[src/rtl/neuron_train_ctrl_pkg.sv]
// Shared types and constants for the single-neuron training slice.
package neuron_pkg;

  // Sequencer states, one per step of the per-sample training loop.
  typedef enum logic [2:0] {
    IDLE      = 3'd0,
    INIT      = 3'd1,
    FETCH     = 3'd2,
    LOAD      = 3'd3,
    CALC      = 3'd4,
    UPDATE    = 3'd5,
    EPOCH_END = 3'd6,
    DONE      = 3'd7
  } state_t;

  // Datapath widths: weights/bias and the sign output of the neuron.
  localparam int W_WIDTH  = 14;
  localparam int Y_SIGN_W = 2;

  // Default training set size and epoch limit.
  localparam int DEF_N_SAMPLES  = 4;
  localparam int DEF_MAX_EPOCHS = 64;

endpackage

[src/rtl/neuron_train_ctrl.sv]
// Training sequencer: walks the sample memory, strobes the datapath through
// load/compute/update for every sample and counts epochs until the neuron
// converges (error-free epoch) or the epoch limit is reached.
module neuron_train_ctrl
  import neuron_pkg::*;
#(
  parameter int N_SAMPLES   = DEF_N_SAMPLES,
  parameter int ADDR_W      = 2,
  parameter int MAX_EPOCHS  = DEF_MAX_EPOCHS,
  parameter int EPOCH_W     = 7,
  parameter int CALC_CYCLES = 1
) (
  input  logic               clk,
  input  logic               rst,
  input  logic               start,
  input  logic               err,
  output logic               ready,
  output logic [ADDR_W-1:0]  mem_addr,
  output logic               mem_rd,
  output logic               clr_w,
  output logic               ld_x,
  output logic               calc,
  output logic               upd_en,
  output logic [EPOCH_W-1:0] epoch,
  output logic               converged,
  output logic               timeout
);

  // A one-cycle calc still needs a one-bit counter to keep the compare legal.
  localparam int CNT_W = (CALC_CYCLES > 1) ? $clog2(CALC_CYCLES) : 1;

  localparam logic [ADDR_W-1:0]  ADDR_ZERO   = ADDR_W'(0);
  localparam logic [ADDR_W-1:0]  ADDR_ONE    = ADDR_W'(1);
  localparam logic [ADDR_W-1:0]  ADDR_LAST   = ADDR_W'(N_SAMPLES - 1);
  localparam logic [EPOCH_W-1:0] EPOCH_ZERO  = EPOCH_W'(0);
  localparam logic [EPOCH_W-1:0] EPOCH_ONE   = EPOCH_W'(1);
  localparam logic [EPOCH_W-1:0] EPOCH_SAT   = {EPOCH_W{1'b1}};
  localparam logic [EPOCH_W-1:0] EPOCH_LIMIT = EPOCH_W'(MAX_EPOCHS);
  localparam logic [CNT_W-1:0]   CNT_ZERO    = CNT_W'(0);
  localparam logic [CNT_W-1:0]   CNT_ONE     = CNT_W'(1);
  localparam logic [CNT_W-1:0]   CNT_LAST    = CNT_W'(CALC_CYCLES - 1);

  state_t           state_r;
  logic [CNT_W-1:0] calc_cnt_r;
  logic             err_flag_r;    // any sample of the current epoch mispredicted
  logic             start_seen_r;  // start observed low while parked in DONE

  // Sequencer: next state plus registered Moore strobes for the state being entered.
  always_ff @(posedge clk) begin
    if (rst) begin
      state_r      <= IDLE;
      ready        <= 1'b0;
      mem_rd       <= 1'b0;
      clr_w        <= 1'b0;
      ld_x         <= 1'b0;
      calc         <= 1'b0;
      upd_en       <= 1'b0;
      mem_addr     <= ADDR_ZERO;
      epoch        <= EPOCH_ZERO;
      converged    <= 1'b0;
      timeout      <= 1'b0;
      calc_cnt_r   <= CNT_ZERO;
      err_flag_r   <= 1'b0;
      start_seen_r <= 1'b0;
    end else begin
      // Single-cycle strobes drop unless the entered state raises them again.
      mem_rd <= 1'b0;
      clr_w  <= 1'b0;
      ld_x   <= 1'b0;
      upd_en <= 1'b0;
      case (state_r)
        IDLE: begin
          if (start) begin
            state_r      <= INIT;
            ready        <= 1'b0;
            clr_w        <= 1'b1;
            mem_addr     <= ADDR_ZERO;
            epoch        <= EPOCH_ZERO;
            converged    <= 1'b0;
            timeout      <= 1'b0;
            err_flag_r   <= 1'b0;
            start_seen_r <= 1'b0;
          end else begin
            ready <= 1'b1;
          end
        end
        INIT: begin
          state_r <= FETCH;
          mem_rd  <= 1'b1;
        end
        FETCH: begin
          state_r <= LOAD;
          ld_x    <= 1'b1;
        end
        LOAD: begin
          state_r    <= CALC;
          calc       <= 1'b1;
          calc_cnt_r <= CNT_ZERO;
        end
        CALC: begin
          // err is only meaningful in the final calc cycle; it becomes upd_en directly.
          if (calc_cnt_r == CNT_LAST) begin
            state_r <= UPDATE;
            calc    <= 1'b0;
            upd_en  <= err;
          end else begin
            calc_cnt_r <= calc_cnt_r + CNT_ONE;
          end
        end
        UPDATE: begin
          err_flag_r <= err_flag_r | upd_en;
          if (mem_addr == ADDR_LAST) begin
            state_r  <= EPOCH_END;
            mem_addr <= ADDR_ZERO;
          end else begin
            state_r  <= FETCH;
            mem_addr <= mem_addr + ADDR_ONE;
            mem_rd   <= 1'b1;
          end
        end
        EPOCH_END: begin
          if (epoch != EPOCH_SAT) begin
            epoch <= epoch + EPOCH_ONE;
          end else begin
            epoch <= epoch;
          end
          if (!err_flag_r) begin
            state_r   <= DONE;
            converged <= 1'b1;
            ready     <= 1'b1;
          end else if ((epoch + EPOCH_ONE) == EPOCH_LIMIT) begin
            state_r <= DONE;
            timeout <= 1'b1;
            ready   <= 1'b1;
          end else begin
            state_r    <= FETCH;
            err_flag_r <= 1'b0;
            mem_rd     <= 1'b1;
          end
        end
        DONE: begin
          // Park until start has been seen low so a held start cannot retrigger.
          ready <= 1'b1;
          if (start_seen_r) begin
            state_r      <= IDLE;
            start_seen_r <= 1'b0;
          end else if (!start) begin
            start_seen_r <= 1'b1;
          end else begin
            start_seen_r <= 1'b0;
          end
        end
        default: begin
          state_r <= IDLE;
          ready   <= 1'b0;
          calc    <= 1'b0;
        end
      endcase
    end
  end

endmodule
[config.mk]
export PLATFORM = asap7
export DESIGN_NAME = neuron_train_ctrl
export DESIGN_NICKNAME = d
export VERILOG_FILES = /design/src/rtl/neuron_train_ctrl_pkg.sv /design/src/rtl/neuron_train_ctrl.sv
export SDC_FILE = /design/constraint.sdc
export NUM_CORES = 1
export LEC_CHECK = 0
export BUFFER_PORTS_ARGS = -buffer_cell BUFx2_ASAP7_75t_R
export CAP_MARGIN = 0
export CORE_MARGIN = 1
export CORE_UTILIZATION = 56
export CORNER = BC
export CTS_CLUSTER_DIAMETER = 8
export DETAILED_ROUTE_END_ITERATION = 8
export GPL_TIMING_DRIVEN = 0
export PLACE_DENSITY = 0.8
export SYNTH_ARGS = -nofsm -noshare
export SYNTH_HDL_FRONTEND = slang
export SYNTH_SLANG_ARGS = --single-unit
[constraint.sdc]
# times in ps, capacitances in fF
create_clock -name clk -period 230 [get_ports clk]
set_input_delay 46 -clock clk [delete_from_list [all_inputs] [get_ports clk]]
set_output_delay 46 -clock clk [all_outputs]
set_load 10 [all_outputs]
==> flow_metrics.py, run 1 <==
metrics = {
    "outcome": {
        "status": "finished clean",
    },
    "critical_path": {
        "cp_common_cell": "BUFx6f",
        "worstSetupStartpoint": "epoch[0]",
        "cp_max_fo": 8,
        "end_kind": "flop",
        "cp_slowest_cell": "DFFHQNx1",
        "required_ps": 268,
        "slowest_delay_ps": 55,
        "r2r-start": "epoch[0]",
        "startpoint_type": "flop",
        "crit_path_cell_trace": "OR4x1 -> BUFx6f -> OR3x1 -> BUFx6f -> AO221x1 -> OA211x2",
        "worstPathArrival_ps": 229,
        "critical_path_class": "reg2reg",
    },
    "timing": {
        "setup_viol": 0,
        "finalSetupTns_ps": 0,
        "max_freq_mhz": 5220,
        "hold_ws_ps": 24.8,
        "rsz0062_at_grt": "no",
        "finalClockSkew_ps": 2.63,
        "fin_crit_sh_pct": 83.3,
        "tightest_slew_ps": 53.7,
        "slew_headroom_pct": 83.2,
        "slew_viol_final": 0,
        "finalCriticalPeriod_ps": 192,
        "final_hold_viol_count": 0,
    },
    "route": {
        "dr_wl_m3_um": 154,
        "wl_m2_um": 115,
        "dr_wl_m4_um": 42,
        "num_vias": 1366,
        "routed_wl_um": 320,
        "wire_per_inst_um": 1.57,
        "route.detailed.drc": 0,
        "ant_nets": 0,
        "viasPerCell": 6.70,
        "drtIter0Drc": 28,
        "first_pass_iters": 3,
    },
    "floorplanning": {
        "io-pin-count": 21,
        "dieArea_um2": 58.6,
        "coreArea_um2": 30.3,
        "die_y_um": 7.66,
        "core.rowCount": 20,
        "die_w_um": 7.66,
        "floorplan.initialDensity_pct": 59.1,
    },
    "clocking": {
        "cts_buffers": 3,
        "worstSkewPairLatency_ps": 35,
        "postCtsSetupBuffers": 0,
        "cts_root_buf": "BUFx2",
        "postCtsHoldBufs": 0,
        "post_cts_resized": 0,
        "clk_pin_slew_ps": 27,
        "clockBufferDepth": 2,
        "h-tree-depth": 1,
        "clock-sinks": 22,
        "cts_tree": "built",
    },
    "logic_synthesis": {
        "syn_area_per_cell_um2": 0.126,
        "synth_warnings": 1,
        "synthFlopType": "DFFHQNx1",
        "synth_cells": 142,
        "syn_nets": 146,
        "synth_cell_types": 26,
        "postSynth.asyncResetShare_pct": 0,
        "seq_area_frac_synth_pct": 35.8,
        "synth.cell_area_um2": 17.9,
        "synth_seq_cells": 22,
    },
    "min_path": {
        "min_from": "err",
        "hold_class": "in2reg",
    },
    "final_layout": {
        "num-nets-final": 170,
        "mostFrequentLayoutCells": "BUFx2, INVx1, DFFHQNx1, AO21x1",
        "fillers": 165,
        "final_layout_size_suffix_gt1_share_pct": 35.4,
        "area_growth_pct": 15.5,
        "final_common_cell": "BUFx2",
        "antennaDiodeCount": 0,
        "multi_input_area_um2": 9.48,
        "ff_latch_area_um2": 6.42,
    },
    "place": {
        "dp_hpwl_um": 237,
        "io_buffers": 19,
        "gp_congestion": 0.489,
    },
    "global_route": {
        "track_usage_pct": 7.15,
        "grt_pass1_wl_um": 551,
        "grt_overflow": 0,
        "grt_max_degree": 12,
        "grt_pass1_vias": 1309,
    },
    "power_and_ir_drop": {
        "leakage_uw": 0.0126,
        "powerDensity_mw_per_mm2": 15700,
        "irDropWorstVdd_uv": 6500,
    },
    "job": {
        "maxCapViolCount": 0,
    },
}
-- per-stage QoR --
stage / total power (uW) / cells / utilization (%) / cell area, um2 / setup slack [ps]
global placement: 269 / 201 / 67.5 / 20.5 / 36.4
global route: 334 / 204 / 68.2 / 20.7 / 33.8
finish: 326 / 204 / 68.2 / 20.7 / 38.4
detailed placement: 270 / 201 / 67.5 / 20.5 / 34.7
CTS: 326 / 204 / 68.2 / 20.7 / 40.1
floorplan: 255 / 142 / - / 17.9 / 41.0
-- where the power goes --
group	switching, uW	leakage, uW	internal, uW	total, uW
logic	64.6	0.00884	38.2	103
clock network	43.2	0.000130	17.9	61.1
registers	5.81	0.00361	156	162
total	114	0.0126	212	326
-- worst max-delay path, delay by kind of cell, from the launching register on --
family	cells	cell delay (ps)
and+or+nand+nor	2	56
AOI/OAI and AO/OA	2	47
buffers and inverters	2	33
DFF	1	55
-- Yosys cell counts (2+ instances only) --
library cell	n	area share (%)
AND2x2	3	1.5
AND3x1	7	3.4
AND4x1	6	3.4
AO21x1	9	4.4
AO31x2	3	3.9
AOI211x1	2	2.0
AOI21x1	5	3.3
AOI221x1	2	2.3
BUFx2	10	4.1
BUFx6f	2	1.6
DFFHQNx1	22	36
INVx1	23	5.6
NOR2x1	6	2.9
NOR3x1	3	2.7
OA211x2	6	3.9
OA21x2	7	4.0
OAI21x1	6	3.9
OR2x2	2	0.98
OR2x4	2	1.3
OR3x1	6	2.9
OR4x1	4	2.3
OR5x1	2	1.3
-- per-layer routing --
| layer | vias up | share of wire, % | track usage (%) |
|---|---|---|---|
| M1 | 540 | - | - |
| M2 | 711 | 36 | 16.0 |
| M3 | 102 | 48 | 14.5 |
| M4 | 13 | 13 | 2.12 |
| M5 | 0 | 2.5 | 2.24 |
| M6 | 0 | 0 | 0 |
| M7 | - | 0 | 0 |
-- registers in the layout, indices dropped and copies added (netlist names) --
signal and cells:
epoch 7, state_r 3, mem_addr 2, calc 1, clr_w 1, converged 1
err_flag_r 1, ld_x 1, mem_rd 1, ready 1, start_seen_r 1, timeout 1
upd_en 1
-- final timing paths --
kind,to,slack (ps),cells past startpoint
setup reg to reg,epoch[3],38,6
hold reg to reg,timeout,43,1
setup / recovery,epoch[3],38,6
hold / removal,upd_en,25,2
-- final cells by class --
type / count / share of cell area, %
inverter: 23 / 4.86
tap: 40 / 5.64
buffer: 12 / 4.93
multi-input combinational: 85 / 45.8
timing repair buffer: 19 / 6.69
clock buffer: 3 / 1.06
sequential: 22 / 31.0
-- logic make-up after synthesis --
family                 Yosys count  share of synthesized area, %
and+or+nand+nor                 44                          24.5
AOI/OAI and AO/OA               41                          28.4
buffers and inverters           35                          11.3
DFF                             22                          35.8
No activity file was read; power rests on OpenSTA's default activity.
==> inputs of run 2 (changes only) <==
Settings changed: ABC_AREA set to 1, CORE_UTILIZATION 56 to 51, PLACE_DENSITY 0.8 to 0.76.
Clock period 230 ps to 170 ps, I/O delays scaled along.
==> flow_metrics.py, run 2 <==
metrics = {
    "clocking": {
        "cts_root_buf": "BUFx2",
        "postCtsHoldBufs": 0,
        "cts_tree": "built",
        "clock-sinks": 22,
        "clk_pin_slew_ps": 27,
        "clockBufferDepth": 2,
        "cts_buffers": 3,
        "worstSkewPairLatency_ps": 35,
        "h-tree-depth": 1,
    },
    "final_layout": {
        "fin_util_pct": 63.2,
        "num-nets-final": 186,
        "ff_latch_area_um2": 6.44,
        "largest_reg_flops": 7,
        "final_area_um2": 22.9,
        "final_layout_size_suffix_gt1_share_pct": 36.7,
        "multi_input_area_um2": 10.8,
        "reg.largest.list": "epoch: 7 flops, state_r: 3 flops, mem_addr: 2 flops",
        "largest-register": "epoch",
        "mostFrequentLayoutCells": "INVx1, BUFx2, DFFHQNx1, AOI21x1, NAND2x1",
        "fillers": 204,
        "final_common_cell": "INVx1",
        "area_growth_pct": 17.7,
        "antennaDiodeCount": 0,
    },
    "logic_synthesis": {
        "synth_warnings": 1,
        "synth.cell_area_um2": 19.5,
        "synth_area_leaders": "DFFHQNx1, AOI21x1, INVx1",
        "syn_area_per_cell_um2": 0.127,
        "seq_area_frac_synth_pct": 32.9,
        "synthFlopType": "DFFHQNx1",
        "synth_top_area_share_pct": 32.9,
        "synth_cells": 153,
        "synth.most_common_cell": "INVx1",
        "synth_cell_types": 27,
        "syn_nets": 157,
        "synth_top_area_cell": "DFFHQNx1",
        "postSynth.asyncResetShare_pct": 0,
        "yosys-top-cells-count": "INVx1, DFFHQNx1, AOI21x1",
        "synth_seq_cells": 22,
    },
    "global_route": {
        "grt_pass1_vias": 1272,
        "grt_pass1_wl_um": 526,
        "grt_overflow": 0,
        "grt_max_degree": 12,
        "track_usage_pct": 5.97,
    },
    "power_and_ir_drop": {
        "power.total_uw": 508,
        "irDropWorstVdd_uv": 6490,
        "leakage_uw": 0.0146,
        "powerDensity_mw_per_mm2": 22200,
    },
    "floorplanning": {
        "core.rowCount": 22,
        "io-pin-count": 21,
        "die_y_um": 8.18,
        "coreArea_um2": 36.2,
        "dieArea_um2": 66.9,
        "floorplan.initialDensity_pct": 53.7,
        "die_w_um": 8.18,
    },
    "place": {
        "io_buffers": 19,
        "gp_congestion": 0.480,
        "dp_hpwl_um": 239,
        "place_area_um2": 22.1,
    },
    "critical_path": {
        "startpoint_type": "flop",
        "reg2reg_to": "err_flag_r",
        "required_ps": 136,
        "worstPathArrival_ps": 130,
        "crit_path_cell_trace": "INVx1 -> BUFx2",
        "critical_path_class": "reg2out",
        "cp_slowest_cell": "DFFHQNx1",
        "cp_num_buf_inv": 2,
        "reg2reg_slack_ps": 8,
        "reg2reg_depth": 8,
        "cp_max_fo": 3,
        "cp_top_family": "buffers and inverters",
        "slowest_delay_ps": 46,
        "end_kind": "output port",
        "r2r-start": "state_r[2]",
    },
    "route": {
        "viasPerCell": 5.84,
        "num_vias": 1309,
        "route.detailed.drc": 0,
        "first_pass_iters": 2,
        "wire_per_inst_um": 1.38,
        "routed_wl_um": 310,
        "drtIter0Drc": 33,
        "ant_nets": 0,
    },
    "timing": {
        "setup_viol": 0,
        "final_hold_viol_count": 0,
        "rsz0062_at_grt": "no",
        "finalSetupTns_ps": 0,
        "fin_crit_sh_pct": 96.4,
        "finalCriticalPeriod_ps": 164,
        "slew_headroom_pct": 83.4,
        "slew_viol_final": 0,
        "finalClockSkew_ps": 3.13,
        "tightest_slew_ps": 53.1,
        "max_freq_mhz": 6100,
    },
    "min_path": {
        "hold_path_depth": 2,
        "min_to": "upd_en",
        "min_from": "err",
        "hold_class": "in2reg",
    },
    "job": {
        "maxCapViolCount": 0,
    },
    "outcome": {
        "status": "finished clean",
    },
}
## run 2: layout make-up
class | instances | area share (%)
well taps | 44 | 5.60
flip-flops and latches | 22 | 28.1
inverters | 29 | 5.85
multi-input cells | 96 | 47.3
clock buffers | 3 | 0.954
plain buffers | 6 | 4.20
repair buffers | 24 | 8.02
## run 2: kinds of logic (layout without fill, tap and decap cells)
family	after synthesis	after routing	share of synthesized area [%]
xor gates and xnor gates	2	2	1.65
DFF	22	22	32.9
and+or+nand+nor	52	52	29.7
buffers and inverters	35	62	11.8
AOI/OAI and AO/OA	42	42	24.0
## run 2: metal layers
metal	global-route usage, %	wire length [um]	vias up
M1	-	-	542
M7	0	0	-
M5	2.47	13	0
M4	1.80	18	18
M2	13.3	128	695
M6	0	0	0
M3	11.6	150	54
## run 2: worst max path at each step
stage | from | to | slack (ps) | cells after the start
6_report | epoch[3] | epoch[3] | 6 | 2
5_1_grt | epoch[6] | epoch[6] | 0.6 | 2
4_1_cts | epoch[1] | epoch[1] | 2 | 2
3_5_place_dp | state_r[2] | err_flag_r | 5 | 8
3_3_place_gp | epoch[0] | err_flag_r | 7 | 7
2_1_floorplan | state_r[2] | err_flag_r | 14 | 8
## run 2: worst register-to-register path, delay by kind of cell (launching register included)
kind                   cells  stage delay (ps)
flip-flops                 1               46
AO/OA/AOI/OAI              1               13
AND/OR/NAND/NOR            6               78
buffers and inverters      1               20
## run 2: power by group
part | total, uW | switching, uW | leakage [uW] | internal [uW]
clock network | 82.0 | 57.8 | 0.000130 | 24.3
logic | 200 | 125 | 0.0108 | 75.4
registers | 226 | 9.28 | 0.00369 | 216
## run 2: repair_timing
action,4_1_cts,5_1_grt
cloned,0,0
setup buffers,3,2
gates resized for setup,3,2
endpoints found under the hold margin,0,0
pin swaps,0,0
endpoints found under the setup margin,3,3
## run 2: metrics by stage
step                setup WS, ps  hold WS, ps  cells
floorplan                   13.6         34.5    153
global placement            7.08         36.2    216
detailed placement          4.63         36.7    216
CTS                         1.91         7.43    222
global route               0.607         7.09    224
finish                      6.20         7.87    224
==> inputs of run 3 (changes only) <==
Settings changed: CELL_PAD_IN_SITES_DETAIL_PLACEMENT set to 0, CELL_PAD_IN_SITES_GLOBAL_PLACEMENT set to 1, CORE_UTILIZATION 51 to 40, PLACE_DENSITY 0.76 to unset, PLACE_DENSITY_LB_ADDON set to 0.1.
==> flow_metrics.py, run 3 (synthesis results as in run 2) <==
metrics = {
    "global_route": {
        "track_usage_pct": 5.54,
        "grt_pass1_vias": 1242,
        "grt_max_degree": 12,
        "grt_overflow": 0,
        "grt_pass1_wl_um": 553,
    },
    "route": {
        "num_vias": 1328,
        "dr_wl_m3_um": 170,
        "wire_per_inst_um": 1.41,
        "dr_wl_m4_um": 15,
        "ant_nets": 0,
        "first_pass_iters": 2,
        "drtIter0Drc": 18,
        "viasPerCell": 5.60,
        "route.detailed.drc": 0,
        "wl_m2_um": 134,
        "routed_wl_um": 334,
    },
    "timing": {
        "slew_headroom_pct": 83.2,
        "tightest_slew_ps": 53.8,
        "final_hold_viol_count": 0,
        "finalCriticalPeriod_ps": 164,
        "rsz0062_at_grt": "no",
        "fin_crit_sh_pct": 96.8,
        "max_freq_mhz": 6080,
        "slew_viol_final": 0,
        "finalClockSkew_ps": 2.60,
        "setup_viol": 0,
        "hold_ws_ps": 6.04,
        "timing.final.ws_setup_ps": 5.52,
        "finalSetupTns_ps": 0,
    },
    "final_layout": {
        "final_common_cell": "INVx1",
        "num-nets-final": 193,
        "antennaDiodeCount": 0,
        "final_layout_size_suffix_gt1_share_pct": 38.0,
        "reg.largest.list": "epoch: 7 flops, state_r: 3 flops, mem_addr: 2 flops",
        "largest-register": "epoch",
        "largest_reg_flops": 7,
        "mostFrequentLayoutCells": "INVx1, BUFx2, DFFHQNx1, AOI21x1, NAND2x1",
        "area_growth_pct": 21.6,
        "fillers": 278,
        "fin_util_pct": 50.8,
    },
    "clocking": {
        "clockBufferDepth": 2,
        "cts_root_buf": "BUFx2",
        "postCtsHoldBufs": 0,
        "clock-sinks": 22,
        "cts_buffers": 3,
        "worstSkewPairLatency_ps": 35,
        "cts_tree": "built",
        "h-tree-depth": 1,
        "clk_pin_slew_ps": 28,
    },
    "critical_path": {
        "slowest_delay_ps": 47,
        "required_ps": 136,
        "startpoint_type": "flop",
        "reg2reg_to": "err_flag_r",
        "critical_path_class": "reg2out",
        "worstPathArrival_ps": 130,
        "end_kind": "output port",
        "cp_top_family": "buffers and inverters",
        "r2r-start": "epoch[0]",
        "cp_max_fo": 5,
        "reg2reg_slack_ps": 8,
        "reg2reg_depth": 8,
        "cp_num_buf_inv": 2,
        "crit_path_cell_trace": "INVx2 -> BUFx2",
        "cp_slowest_cell": "DFFHQNx1",
    },
    "power_and_ir_drop": {
        "p_sw_uw": 197,
        "irDropWorstVdd_uv": 3570,
        "powerDensity_mw_per_mm2": 21800,
        "pwr-share-seq_pct": 43.7,
        "power.total_uw": 516,
        "clock_power_share_pct": 16.6,
        "netSwitchingFraction_pct": 38.1,
        "leakage_uw": 0.0157,
        "intPower_uw": 319,
        "power_frac_comb_pct": 39.7,
    },
    "place": {
        "gp_congestion": 0.506,
        "io_buffers": 19,
        "dp_hpwl_um": 258,
        "dp_slack_ps": 3.33,
    },
    "floorplanning": {
        "die_y_um": 8.98,
        "dieArea_um2": 80.6,
        "floorplan.initialDensity_pct": 41.8,
        "io-pin-count": 21,
        "core.rowCount": 25,
        "coreArea_um2": 46.7,
        "die_w_um": 8.98,
    },
    "outcome": {
        "status": "finished clean",
    },
    "min_path": {
        "min_to": "upd_en",
        "hold_class": "in2reg",
        "hold_path_depth": 2,
        "min_from": "err",
    },
    "job": {
        "maxCapViolCount": 0,
    },
}
run 3: timing repair:
action / in CTS / in global routing
setup buffers: 3 / 9
resized for setup: 3 / 0
pin swaps: 0 / 1
setup endpoints to repair: 3 / 3
run 3: worst max-delay path by stage:
stage | from | to | slack (ps) | depth (start not counted)
2_1_floorplan | state_r[2] | err_flag_r | 14 | 8
3_3_place_gp | state_r[2] | err_flag_r | 6 | 8
3_5_place_dp | state_r[2] | err_flag_r | 3 | 8
4_1_cts | epoch[4] | epoch[4] | 2 | 2
5_1_grt | epoch[3] | epoch[3] | 1 | 2
6_report | epoch[6] | epoch[6] | 6 | 2
run 3: worst register-to-register path, stage delays in order (launching register included):
cell	delay (ps)
DFFHQNx2	46
BUFx3	19
NOR2x2	13
NAND2x1	19
NOR2x2	16
NAND2x2	9
OAI21x1	13
NOR2x2	11
NOR2x2	8
run 3: layout make-up:
| type | count | area, um2 | area share, % |
|---|---|---|---|
| inverter | 29 | 1.33 | 5.60 |
| buffer | 6 | 0.962 | 4.06 |
| sequential | 22 | 6.44 | 27.2 |
| multi-input combinational | 96 | 10.8 | 45.5 |
| clock buffer | 3 | 0.219 | 0.923 |
| tap | 50 | 1.46 | 6.15 |
| timing repair buffer | 31 | 2.51 | 10.6 |
run 3: layer usage:
metal,vias up,track usage (%),share of wire [%]
M7,-,0,0
M6,0,0,0
M5,0,2.25,3.9
M4,17,1.57,4.5
M3,31,11.7,51
M2,724,11.2,40
M1,556,-,-
run 3: power by group through the flow:
stage | clock network [uW] | logic (uW) | registers (uW)
3_5_place_dp | 0 | 200 | 234
4_1_cts | 86.5 | 202 | 226
5_1_grt | 89.9 | 213 | 226
3_3_place_gp | 0 | 199 | 234
6_report | 85.6 | 205 | 226
2_1_floorplan | 0 | 177 | 233
run 3: metrics by stage:
| step | area, um2 | cells |
|---|---|---|
| after floorplan | 19.5 | 153 |
| after global placement | 22.3 | 222 |
| after detailed placement | 22.3 | 222 |
| after CTS | 22.8 | 228 |
| after global routing | 23.7 | 237 |
| final | 23.7 | 237 |
